--- src/rtl/fifo_rd_stream.sv ---
// fifo_rd_stream
//
// Read-side adapter for the team SyncFIFO. It pops words through the FIFO
// read port (rden/rddata/empty) and presents them as a valid/ready stream
// with packet framing. A 2-entry skid buffer (head + spare) hides the FIFO's
// one-cycle read latency. This lets the block move one word per cycle under
// continuous m_ready and hold data steady under backpressure.
//
// Parameters:
//   WIDTH    data width, must match the FIFO WIDTH
//   PKT_LEN  words per packet (>= 1); sets where m_last falls
//   CNT_W    width of rd_cnt (only meaningful with FIFO_RD_CNT_EN)
//
// Ports:
//   clk        system clock, rising edge
//   sys_rst_n  synchronous active-low reset
//   rden       FIFO read strobe (combinational)
//   rddata     FIFO read data, valid the cycle after rden
//   empty      FIFO empty flag
//   m_valid    output word valid
//   m_data     output word
//   m_last     final word of a packet, qualified by m_valid
//   m_ready    downstream accept
//   rd_cnt     accepted-word counter (only when FIFO_RD_CNT_EN is defined)
//
// Build option:
//   FIFO_RD_CNT_EN  when defined, adds the rd_cnt port and its counter.

module fifo_rd_stream #(
  parameter int WIDTH   = 4,
  parameter int PKT_LEN = 5,
  parameter int CNT_W   = 16
) (
  input  logic             clk,
  input  logic             sys_rst_n,
  output logic             rden,
  input  logic [WIDTH-1:0] rddata,
  input  logic             empty,
  output logic             m_valid,
  output logic [WIDTH-1:0] m_data,
  output logic             m_last,
  input  logic             m_ready
`ifdef FIFO_RD_CNT_EN
  ,
  output logic [CNT_W-1:0] rd_cnt
`endif
);

  localparam int PW = (PKT_LEN > 1) ? $clog2(PKT_LEN) : 1;
  localparam logic [PW-1:0] LAST_IDX = PW'(PKT_LEN - 1);

  if (PKT_LEN < 1 || CNT_W < 1) begin : g_bad_cfg
    $error("fifo_rd_stream: PKT_LEN and CNT_W must both be at least 1");
  end

  logic [1:0]       occ;
  logic [1:0]       occ_nxt;
  logic             inflight;
  logic [WIDTH-1:0] head;
  logic [WIDTH-1:0] head_nxt;
  logic [WIDTH-1:0] spare;
  logic [WIDTH-1:0] spare_nxt;
  logic [PW-1:0]    pkt_cnt;
  logic             pop;
  logic [2:0]       committed;

  assign m_valid = (occ != 2'd0);
  assign pop     = m_valid & m_ready;
  assign m_data  = head;
  assign m_last  = m_valid & (pkt_cnt == LAST_IDX);

  // Slots that will still be occupied or claimed after this cycle. A pop
  // frees a slot in the same cycle, so a read can be issued into it. That is
  // why m_ready feeds rden combinationally. pop implies occ >= 1, so this
  // never underflows.
  assign committed = {1'b0, occ} + {2'b00, inflight} - {2'b00, pop};
  assign rden      = sys_rst_n & ~empty & (committed < 3'd2);

  // Skid buffer update. A word arriving from the FIFO goes to the head when
  // the buffer is empty or the head is leaving this cycle. Otherwise it
  // goes to the spare slot. On a pop, the spare moves up to the head.
  always_comb begin
    head_nxt  = head;
    spare_nxt = spare;
    occ_nxt   = occ;
    case ({inflight, pop})
      2'b11: begin
        if (occ == 2'd2) begin
          head_nxt  = spare;
          spare_nxt = rddata;
        end else begin
          head_nxt = rddata;
        end
      end
      2'b01: begin
        if (occ == 2'd2) begin
          head_nxt = spare;
        end
        occ_nxt = occ - 2'd1;
      end
      2'b10: begin
        if (occ == 2'd0) begin
          head_nxt = rddata;
        end else begin
          spare_nxt = rddata;
        end
        occ_nxt = occ + 2'd1;
      end
      default: ;
    endcase
  end

  // Buffer, read tracking and packet position. Reset drops every buffered
  // or in-flight word; words still held in the FIFO are not affected.
  always_ff @(posedge clk) begin
    if (!sys_rst_n) begin
      occ      <= 2'd0;
      inflight <= 1'b0;
      head     <= '0;
      spare    <= '0;
      pkt_cnt  <= '0;
    end else begin
      occ      <= occ_nxt;
      inflight <= rden;
      head     <= head_nxt;
      spare    <= spare_nxt;
      if (pop) begin
        pkt_cnt <= (pkt_cnt == LAST_IDX) ? '0 : pkt_cnt + 1'b1;
      end
    end
  end

`ifdef FIFO_RD_CNT_EN
  // Free-running count of accepted words; wraps naturally at 2^CNT_W.
  always_ff @(posedge clk) begin
    if (!sys_rst_n) begin
      rd_cnt <= '0;
    end else if (pop) begin
      rd_cnt <= rd_cnt + 1'b1;
    end
  end
`else
  // No accepted-word counter in this build.
`endif

endmodule

--- config.mk ---
export PLATFORM = ihp-sg13g2
export DESIGN_NAME = fifo_rd_stream
export DESIGN_NICKNAME = d
export VERILOG_FILES = /design/src/rtl/fifo_rd_stream.sv
export SDC_FILE = /design/constraint.sdc
export NUM_CORES = 1
export LEC_CHECK = 0
export ABC_AREA = 0
export BUFFER_PORTS_ARGS = -buffer_cell sg13g2_buf_2
export CAP_MARGIN = 20
export CORE_AREA = 18 18 81 84
export CTS_CLUSTER_SIZE = 6
export DETAILED_ROUTE_END_ITERATION = 6
export DIE_AREA = 0 0 99 102
export PLACE_DENSITY_LB_ADDON = 0.15
export RECOVER_POWER = 50
export SLEW_MARGIN = 5
export SYNTH_ARGS = -nofsm -noshare
export SYNTH_HDL_FRONTEND = slang
export SYNTH_SLANG_ARGS = --single-unit
--- constraint.sdc ---
create_clock -name clk -period 0.93 [get_ports clk]
set_input_delay 0.279 -clock clk [delete_from_list [all_inputs] [get_ports clk]]
set_output_delay 0.279 -clock clk [all_outputs]
set_load 0.01 [all_outputs]
==> Yosys cells after proc, flatten, opt, wreduce, memory -nomap -nowiden <==
Cells that the tools add are included.
{ "classes": {"n_eq_ne": 9, "n_addsub": 5, "div_mod_pow": 0, "n_reduce_logical": 7, "shift": 0, "n_bitwise": 5, "mux": 9, "n_mul": 0, "n_lt_le_gt_ge": 1} }
{ "ops": {"columns": ["op", "count"], "rows": [
  ["4-bit 2-to-1 mux", 5],
  ["4-bit one-hot mux with 3 select lines", 1],
  ["2-bit != test, second input constant", 4],
  ["4-bit one-hot mux with 2 select lines", 1],
  ["2-bit equality test, second input constant", 3],
  ["3-bit AND reduction", 2],
  ["2-bit nonzero test", 3],
  ["1-bit bitwise AND", 4],
  ["2-bit one-hot mux with 2 select lines", 1],
  ["2-bit by 1-bit adder with 3-bit output", 1],
  ["3-bit by 1-bit adder with 3-bit output, second input constant", 1],
  ["3-bit equality test, second input constant", 1],
  ["3-bit by 2-bit less-than comparator with 1-bit output, second input constant", 1],
  ["3-bit 2-to-1 mux", 1],
  ["3-bit nonzero test", 1],
  ["3-bit by 1-bit subtractor with 3-bit output", 1],
  ["2-bit by 1-bit adder with 2-bit output, second input constant", 1],
  ["2-bit by 1-bit equality test with 1-bit output, second input constant", 1],
  ["2-bit zero test", 1],
  ["2-bit by 1-bit subtractor with 2-bit output, second input constant", 1],
  ["1-bit NOT", 1]
]} }
{ "totals": {"in_bits": 8, "romBits": 0, "mem_count": 0, "ram_bits": 0, "out_inout_bits": 7, "ff_bits": 14, "latchBits": 0} }

==> Longest topological paths before layout <==
Gate-level depths: netlist of the first run.
{ "depth": {"depth_word": 5, "ltp_mapped": 5, "mapped_depth_nobuf": 5} }

==> Least setup slack after synthesis of the first run <==
Ideal clock, no wire load.
{ "synth_timing": {"kind": "input port to output port", "from": "input port m_ready", "to": "output port rden", "path_buffers": 0, "path_slack_ps": -26, "t_arrival_ps": 677, "path_stages": 4, "required_time_ps": 651, "cell_sequence": "nor2b_2 > nand2b_1 > a22oi_1 > nor3_1"} }
{ "synth_between": {"elab_chain_cells": 4} }
{ "synth_lines": {"columns": ["item", "line_no", "rtl"], "rows": [
  ["start, declared", "42", "input logic m_ready"],
  ["1-bit bitwise AND", "68", "assign pop = m_valid & m_ready;"],
  ["3-bit by 1-bit subtractor with 3-bit output", "76", "assign committed = {1'b0, occ} + {2'b00, inflight} - {2'b00, pop};"],
  ["3-bit by 2-bit less-than comparator with 1-bit output", "77", "assign rden = sys_rst_n & ~empty & (committed < 3'd2);"],
  ["1-bit bitwise AND", "77", null],
  ["end, declared", "36", "output logic rden,"]
]} }
Every way passes these cells.

==> Worst setup path in the final report of the first run <==
{ "layout_timing": {"from": "register inflight", "to": "output port rden"} }
{ "layout_between": {"elab_chain_cells": 4} }
{ "layout_lines": {"columns": ["item", "line_no", "rtl"], "rows": [
  ["start, declared", "58", "logic inflight;"],
  ["start signal, assigned", "124", "inflight <= rden;"],
  ["2-bit by 1-bit adder with 3-bit output", "76", null],
  ["3-bit by 1-bit subtractor with 3-bit output", "76", null],
  ["3-bit by 2-bit less-than comparator with 1-bit output", "77", null],
  ["1-bit bitwise AND", "77", null]
]} }
Every way passes these cells.

==> impl_metrics.yaml, run 1 <==
setup_path:
  cp_num_buf_inv: 1
  start_kind: "flop"
  worstPathCellList: "nor2b_2, nand2b_1, a22oi_1, nor3_2, buf_2"
  r2r_start: "occ[1]"
  path_class: "reg -> out"
  path_max_fanout: 4
  required_ps: 650
  cp.depth: 5
  r2r_cells: 5
  critPathMaxStageDelay_ps: 230
  critPathTopFamily: "flip-flops"
  cp.arrival_ps: 810
  startpoint: "inflight"
  worstSetupEndpoint: "rden"
  worstSetupEndpointType: "output pin"
  worst_r2r_endpoint: "m_data[0]"
  r2r_slack_ps: -60
  crit_slowest_cell: "dfrbpq_2"
placed_design:
  io_buffers: 14
  dp_hpwl_microns: 1810
  dp_slack_ps: -153
  routabilityCongestion: 0.471
layout:
  synthToLayoutAreaGrowth_pct: 31.9
  postLayoutCoreUtil_pct: 46.1
  diodes: 0
  fin_nets: 143
  drive_gt1_share_pct: 30.1
power:
  leakage_nw: 142
  p_per_area_nw_per_um2: 722
  ir_drop_mv: 3.97
  finalPower_mw: 1.33
synthesis:
  synth_top_cell_area_share_pct: 49.0
  yosysMostFrequentCell: "dfrbpq_1"
  yosysWarningCount: 1
  synth_ff_type: "dfrbpq_1"
  yosys.area.top_type: "dfrbpq_1"
  avgSynthCellArea_sq_um: 16.9
  seq_area_frac_synth_pct: 49.0
  yosys-top-cells-area: "dfrbpq_1 49%, mux2_1 10%, inv_1 4.7%"
  netlist_instances: 83
  ys_seq_elements: 14
  synthTopCellsByCount: "14 x dfrbpq_1, 12 x inv_1, 8 x mux2_1"
  synth_area_sq_um: 1400
  synth.distinct_cells: 26
floorplan:
  coreArea_sq_um: 4010
  fp-row-count: 17
  dieArea_sq_um: 10100
  die_h_microns: 102
  start_util_pct: 34.9
  die_x_microns: 99
  nWellTaps: 0
  ios: 15
sta:
  drv_slew: 0
  min_period_ps: 1090
  drv_fanout: 0
  fin_ws_ps: -157
  setup_violations: 7
  max_freq_mhz: 920
  slew_headroom_pct: 92.6
  worst_pin_slew_ps: 185
  final_hold_viol_count: 0
  fin_crit_sh_pct: 117
  finClkSkew_ps: 11.0
  grt_setup_unrepaired: "yes"
clock_network:
  clockBufferDepth: 2
  clk_latency_ps: 180
  cts_made_buffers: 3
  clk_pin_slew_ps: 90
  cts_root_buf: "buf_2"
  cts-hold-fix-buffers: 0
  htreeDepth: 1
  cts_tree: "done"
  clkSinkCount: 14
routing:
  drt_iter0_markers: 28
  vias_per_cell: 4.86
  num_vias: 647
  wire_per_inst_microns: 18.5
  ant_nets: 0
  wirelength_microns: 2460
  dr.pass1.iters: 4
  drc: 0
grt:
  grt_overflow: 0
  grtUsageTotal_pct: 3.69
  grt_max_degree: 9
  antenna_found_initial: 0
  grt_pass1_wl_microns: 4100
  grt_pass1_vias: 715
job:
  max_cap_violations: 0
run_status:
  status: "finished with violations"
  violations: "setup timing"
hold_path:
  hold_class: "in -> reg"
==> stage by stage <==
stage               std cells  TNS, ps  hold slack (ps)  instance area (sq um)
finish                    133     -467              217                   1850
global route              133    -1110              204                   1850
CTS                       130     -436              210                   1800
detailed placement        119    -1280              329                   1700
global placement          119    -1110              303                   1700
floorplan                  96    -44.8              289                   1500
==> report_power, final <==
group	switching, mW	internal (mW)	total (mW)
logic	0.124	0.133	0.257
registers	0.0193	0.866	0.885
clock network	0.126	0.0654	0.192
==> worst reg2reg max path: cells and delay by family, from the launching register on <==
kind	cells	stage delay, ps
buffers and inverters	2	200
muxes	1	180
DFF	1	230
AOI/OAI and AO/OA	2	240
==> area by class of cell <==
type,count,area [sq um]
multi-input combinational,54,640
fill,252,2160
sequential,14,693
tie,14,102
timing repair buffer,35,308
clock buffer,3,27.2
inverter,13,76.2
==> layout by cell type, fill, tap and decap left out, types with 2 or more instances in the layout <==
master,count
buf_2,20
buf_1,16
tiehi,14
inv_1,12
dfrbpq_1,10
mux2_1,8
o21ai_1,7
nor2_2,4
a21oi_2,4
nor2_1,4
dfrbpq_2,4
nand2b_1,3
nand2_1,3
xnor2_1,3
nor3_1,2
a22oi_1,2
nor2b_1,2
a21oi_1,2
==> per-layer routing <==
metal   part of all wire [%]  GRT usage [%]  routed length [microns]
Metal3                    44           5.87                     1080
Metal2                    56           9.21                     1370
Metal4                  0.41              0                       10
Metal5                     0              0                        0
==> logic make-up (layout without fill, tap and decap cells) <==
group | Yosys count | count (layout) | synth area share (%)
compound gates | 16 | 16 | 12.4
xor+xnor | 3 | 3 | 3.11
buf+inv | 14 | 51 | 6.09
flops | 14 | 14 | 49.0
mux | 9 | 9 | 11.8
other cells | 1 | 14 | 0.518
simple gates | 26 | 26 | 17.1
==> timing repair <==
action                     CTS  global route
resized for setup            4             7
pin swaps                    2             3
setup endpoints to repair   11            14
setup buffers                8             4
==> registers in the layout (all words and copies together) (netlist names) <==
| register | cells |
|---|---|
| m_data | 4 |
| spare | 4 |
| pkt_cnt | 3 |
| occ | 2 |
| inflight | 1 |
==> worst min path at each step <==
stage | from | endpoint | slack, ps | depth (start not counted)
2_1_floorplan | pkt_cnt[2] | pkt_cnt[2] | 290 | 2
3_3_place_gp | pkt_cnt[2] | pkt_cnt[2] | 300 | 2
3_5_place_dp | pkt_cnt[2] | pkt_cnt[2] | 330 | 2
4_1_cts | empty | inflight | 210 | 2
5_1_grt | empty | inflight | 200 | 2
6_report | empty | inflight | 220 | 2
Power figures use the tool's default switching activity.
==> run 2: changes to the inputs <==
--- a/config.mk
+++ b/config.mk
@@ -9,10 +9,11 @@
 export BUFFER_PORTS_ARGS = -buffer_cell sg13g2_buf_2
 export CAP_MARGIN = 20
 export CORE_AREA = 18 18 81 84
+export CTS_BUF_LIST = sg13g2_buf_8
 export CTS_CLUSTER_SIZE = 6
 export DETAILED_ROUTE_END_ITERATION = 6
 export DIE_AREA = 0 0 99 102
-export PLACE_DENSITY_LB_ADDON = 0.15
+export PLACE_DENSITY = 0.66
 export RECOVER_POWER = 50
 export SLEW_MARGIN = 5
 export SYNTH_ARGS = -nofsm -noshare
==> run 2 against run 1 <==
- the flow still finishes with violations (setup timing)
- maximum frequency up 4.5%
- non-clock buffer count fell by 3
- highest routed layer unchanged
- first-iteration DRC count rose by 14%
- combinational power is 6% lower
==> impl_metrics.yaml, run 2 (synthesized netlist as in run 1, its figures left out) <==
floorplan:
  nWellTaps: 0
  coreArea_sq_um: 4010
  start_util_pct: 34.9
  fp-row-count: 17
  dieArea_sq_um: 10100
  die_x_microns: 99
  ios: 15
  die_h_microns: 102
routing:
  wl_metal3_microns: 785
  drt_iter0_markers: 32
  dr.pass1.iters: 4
  wire_per_inst_microns: 18.1
  vias_per_cell: 5.02
  metal2Wirelength_microns: 1490
  num_vias: 653
  wl_metal4_microns: 78
  drc: 0
  wirelength_microns: 2350
  ant_nets: 0
setup_path:
  path_class: "in -> out"
  worstSetupEndpointType: "output pin"
  path_max_fanout: 3
  cp.arrival_ps: 760
  required_ps: 650
  start_kind: "primary input"
grt:
  grt_max_degree: 9
  antenna_found_initial: 0
  grtUsageTotal_pct: 3.57
  grt_pass1_wl_microns: 3990
  grt_overflow: 0
  grt_pass1_vias: 666
placed_design:
  io_buffers: 14
  dp.cells: 121
  placed_cell_area_sq_um: 1730
  routabilityCongestion: 0.440
  dp_hpwl_microns: 1850
sta:
  hold_ws_ps: 279
  fin_setup_tns_ps: -474
  min_period_ps: 1040
  worst_pin_slew_ps: 206
  fin_ws_ps: -110
  setup_violations: 11
  grt_setup_unrepaired: "yes"
  slew_headroom_pct: 91.8
  fin_crit_sh_pct: 112
  max_freq_mhz: 961
  final_hold_viol_count: 0
  finClkSkew_ps: 2.44
  drv_slew: 0
  drv_fanout: 0
layout:
  postLayoutCoreUtil_pct: 48.6
  drive_gt1_share_pct: 31.5
  diodes: 0
  fin_cells: 130
  layout_common_cells: "15 x buf_1, 14 x tiehi, 12 x inv_1, 12 x buf_2, 11 x dfrbpq_1"
  layout_commonest_cell: "buf_1"
  fin_nets: 140
  synthToLayoutAreaGrowth_pct: 39.0
  fin_area_sq_um: 1950
clock_network:
  clkSinkCount: 14
  cts_root_buf: "buf_8"
  clockBufferDepth: 2
  cts_tree: "done"
  cts-hold-fix-buffers: 0
  cts_made_buffers: 3
  htreeDepth: 1
  clk_pin_slew_ps: 30
  clk_latency_ps: 130
power:
  ir_drop_mv: 4.27
  p_per_area_nw_per_um2: 781
  leakage_nw: 138
run_status:
  violations: "setup timing"
  status: "finished with violations"
hold_path:
  hold_class: "in -> reg"
job:
  max_cap_violations: 0
[run 2: changes by cell type in the layout (fill, tap and decap cells not counted), sizes merged]
| cell | before | now |
|---|---|---|
| buf | 38 | 35 |
[run 2: what timing repair did]
| item | CTS | global route |
|---|---|---|
| gates cloned | 0 | 0 |
| setup buffers | 4 | 5 |
| endpoints found under the setup margin | 10 | 9 |
| pin swaps | 4 | 8 |
| resized for setup | 7 | 9 |
[run 2: worst paths after layout]
| path | slack (ps) | endpoint | cells past startpoint | from |
|---|---|---|---|---|
| hold / removal | 280 | inflight | 2 | empty |
| hold reg to reg | 330 | pkt_cnt[2] | 2 | pkt_cnt[2] |
| setup reg to reg | -40 | m_data[1] | 7 | occ[1] |
| setup / recovery | -110 | rden | 6 | m_ready |
[run 2: worst max-delay path, stage by stage]
cell      delay (ps)
buf_16            50
nor2b_2           90
nand2b_1          80
a22oi_1           90
nor3_2            70
buf_2            100
[run 2: final cells by class]
class	count	area, sq um
inverter	13	76.2
fill	245	2060
sequential	14	691
clock buffer	3	70.8
multi-input combinational	54	659
timing repair buffer	32	348
tie	14	102
[run 2: layer usage]
layer,vias up,track usage [%],part of all wire (%)
Metal2,270,10.6,63
Metal5,-,0,0
Metal3,14,4.35,33
Metal4,0,0,3.3
Metal1,369,-,-
[run 2: where the power goes]
part	switching, mW	internal [mW]
Sequential	0.0264	0.878
Combinational	0.116	0.125
Clock	0.137	0.238
Total	0.279	1.24
[run 2: per-stage QoR]
stage,power [mW],setup WS (ps)
floorplan,1.04,-16.1
global placement,1.12,-144
finish,1.52,-110
global route,1.59,-150
detailed placement,1.12,-150
CTS,1.53,-126
==> run 3: changes to the inputs <==
--- a/config.mk
+++ b/config.mk
@@ -8,12 +8,13 @@
 export ABC_AREA = 0
 export BUFFER_PORTS_ARGS = -buffer_cell sg13g2_buf_2
 export CAP_MARGIN = 20
+export CELL_PAD_IN_SITES_DETAIL_PLACEMENT = 0
+export CELL_PAD_IN_SITES_GLOBAL_PLACEMENT = 1
 export CORE_AREA = 18 18 81 84
-export CTS_BUF_LIST = sg13g2_buf_8
 export CTS_CLUSTER_SIZE = 6
 export DETAILED_ROUTE_END_ITERATION = 6
 export DIE_AREA = 0 0 99 102
-export PLACE_DENSITY = 0.66
+export PLACE_DENSITY = 0.78
 export RECOVER_POWER = 50
 export SLEW_MARGIN = 5
 export SYNTH_ARGS = -nofsm -noshare
==> run 3 against run 2 <==
- the run still ends with setup timing unresolved
- cell count is 2.3% higher
- setup slack worse by 39 ps
- sequential share of layout area is 1.6 points higher
- die area stayed put
- critical endpoint unchanged
==> impl_metrics.yaml, run 3 (synthesized netlist as in run 1, its figures left out) <==
routing:
  dr.pass1.iters: 4
  drc: 0
  wirelength_microns: 2450
  ant_nets: 0
  drt_iter0_markers: 19
  wire_per_inst_microns: 18.4
  num_vias: 653
  vias_per_cell: 4.91
sta:
  setup_violations: 11
  hold_ws_ps: 223
  slew_headroom_pct: 93.7
  final_hold_viol_count: 0
  grt_setup_unrepaired: "yes"
  fin_crit_sh_pct: 116
  max_freq_mhz: 926
  drv_slew: 0
  drv_fanout: 0
  worst_pin_slew_ps: 158
  fin_ws_ps: -150
  finClkSkew_ps: 11.7
  min_period_ps: 1080
run_status:
  violations: "setup timing"
  status: "finished with violations"
floorplan:
  die_x_microns: 99
  die_h_microns: 102
  ios: 15
  nWellTaps: 0
  start_util_pct: 34.9
  coreArea_sq_um: 4010
  fp-row-count: 17
  dieArea_sq_um: 10100
grt:
  grtUsageTotal_pct: 3.65
  grt_max_degree: 9
  grt_pass1_wl_microns: 4120
  grt_overflow: 0
  grt-busiest-layer: "Metal2"
  antenna_found_initial: 0
  grt_pass1_vias: 713
  grtUsagemetal4_pct: 0
  gr-usage-metal3_pct: 5.20
  grtUsagemetal2_pct: 9.87
setup_path:
  worst_r2r_endpoint: "m_data[2]"
  critPathMaxStageDelay_ps: 230
  worstSetupEndpointType: "output pin"
  cp_num_buf_inv: 1
  path_max_fanout: 4
  r2r_cells: 6
  start_kind: "flop"
  path_class: "reg -> out"
  critPathTopFamily: "flip-flops"
  required_ps: 650
  worstPathCellList: "nor2b_2, nand2b_1, a22oi_1, nor3_2, buf_2"
  cp.arrival_ps: 800
  r2r_start: "inflight"
  crit_slowest_cell: "dfrbpq_2"
  r2r_slack_ps: -90
power:
  finalPower_mw: 1.32
  pwr-share-comb_pct: 18.5
  internal_power_mw: 1.06
  ir_drop_mv: 2.42
  switching_share_pct: 20.0
  p_sw_mw: 0.264
  leakage_nw: 138
  power_frac_seq_pct: 67.6
  p_per_area_nw_per_um2: 706
  clkPwrFrac_pct: 13.8
layout:
  drive_gt1_share_pct: 30.1
  fin_nets: 143
  synthToLayoutAreaGrowth_pct: 33.4
  layout_common_cells: "18 x buf_1, 17 x buf_2, 14 x tiehi, 12 x inv_1, 10 x dfrbpq_1"
  multi_input_area_sq_um: 651
  fin_area_sq_um: 1870
  diodes: 0
  seqCellArea_sq_um: 693
  layout_commonest_cell: "buf_1"
  fillers: 263
clock_network:
  cts_tree: "done"
  clockBufferDepth: 2
  clk_pin_slew_ps: 80
  clk_latency_ps: 180
  htreeDepth: 1
  clkSinkCount: 14
  cts_made_buffers: 3
  cts-hold-fix-buffers: 0
  cts_root_buf: "buf_2"
placed_design:
  routabilityCongestion: 0.455
  placed_cell_area_sq_um: 1730
  dp_hpwl_microns: 1870
  io_buffers: 14
hold_path:
  hold_class: "in -> reg"
  hold_end: "inflight"
  hold_depth: 2
  hp-start: "empty"
job:
  max_cap_violations: 0
## run 3: what timing repair did
item / CTS / global route
endpoints found under the setup margin: 11 / 14
gates resized for setup: 5 / 6
pin swaps: 2 / 5
setup buffers: 6 / 4
## run 3: area by class of cell
cell class              instances  share of cell area, %
multi-input cells              54                   34.9
tie cells                      14                   5.44
repair buffers                 35                   17.1
flip-flops and latches         14                   37.1
clock buffers                   3                   1.46
inverters                      13                   4.08
## run 3: per-layer routing
layer	up-vias	wire (microns)
Metal2	275	1500
Metal4	0	25
Metal3	6	931
Metal1	372	-
Metal5	-	0
## run 3: power by group through the flow
stage | combinational [mW] | clock [mW] | sequential [mW]
6_report | 0.245 | 0.182 | 0.892
5_1_grt | 0.269 | 0.215 | 0.893
4_1_cts | 0.221 | 0.195 | 0.891
3_5_place_dp | 0.212 | 0 | 0.908
3_3_place_gp | 0.207 | 0 | 0.907
2_1_floorplan | 0.133 | 0 | 0.907
## run 3: per-stage QoR
step	std cells	worst slack, ps	setup TNS [ps]	util [%]
global route	133	-215	-1840	46.6
detailed placement	121	-155	-1500	43.1
floorplan	96	-16.1	-44.8	-
global placement	121	-149	-1290	43.1
finish	133	-150	-991	46.6
CTS	130	-159	-616	45.4
## run 3: how the worst max path moves through the flow
stage / start / end / slack (ps) / depth (start not counted)
floorplan: m_ready / m_data[2] / -20 / 4
global placement: m_ready / rden / -150 / 6
CTS: inflight / rden / -160 / 5
global route: inflight / rden / -220 / 5
detailed placement: m_ready / rden / -150 / 6
finish: inflight / rden / -150 / 5
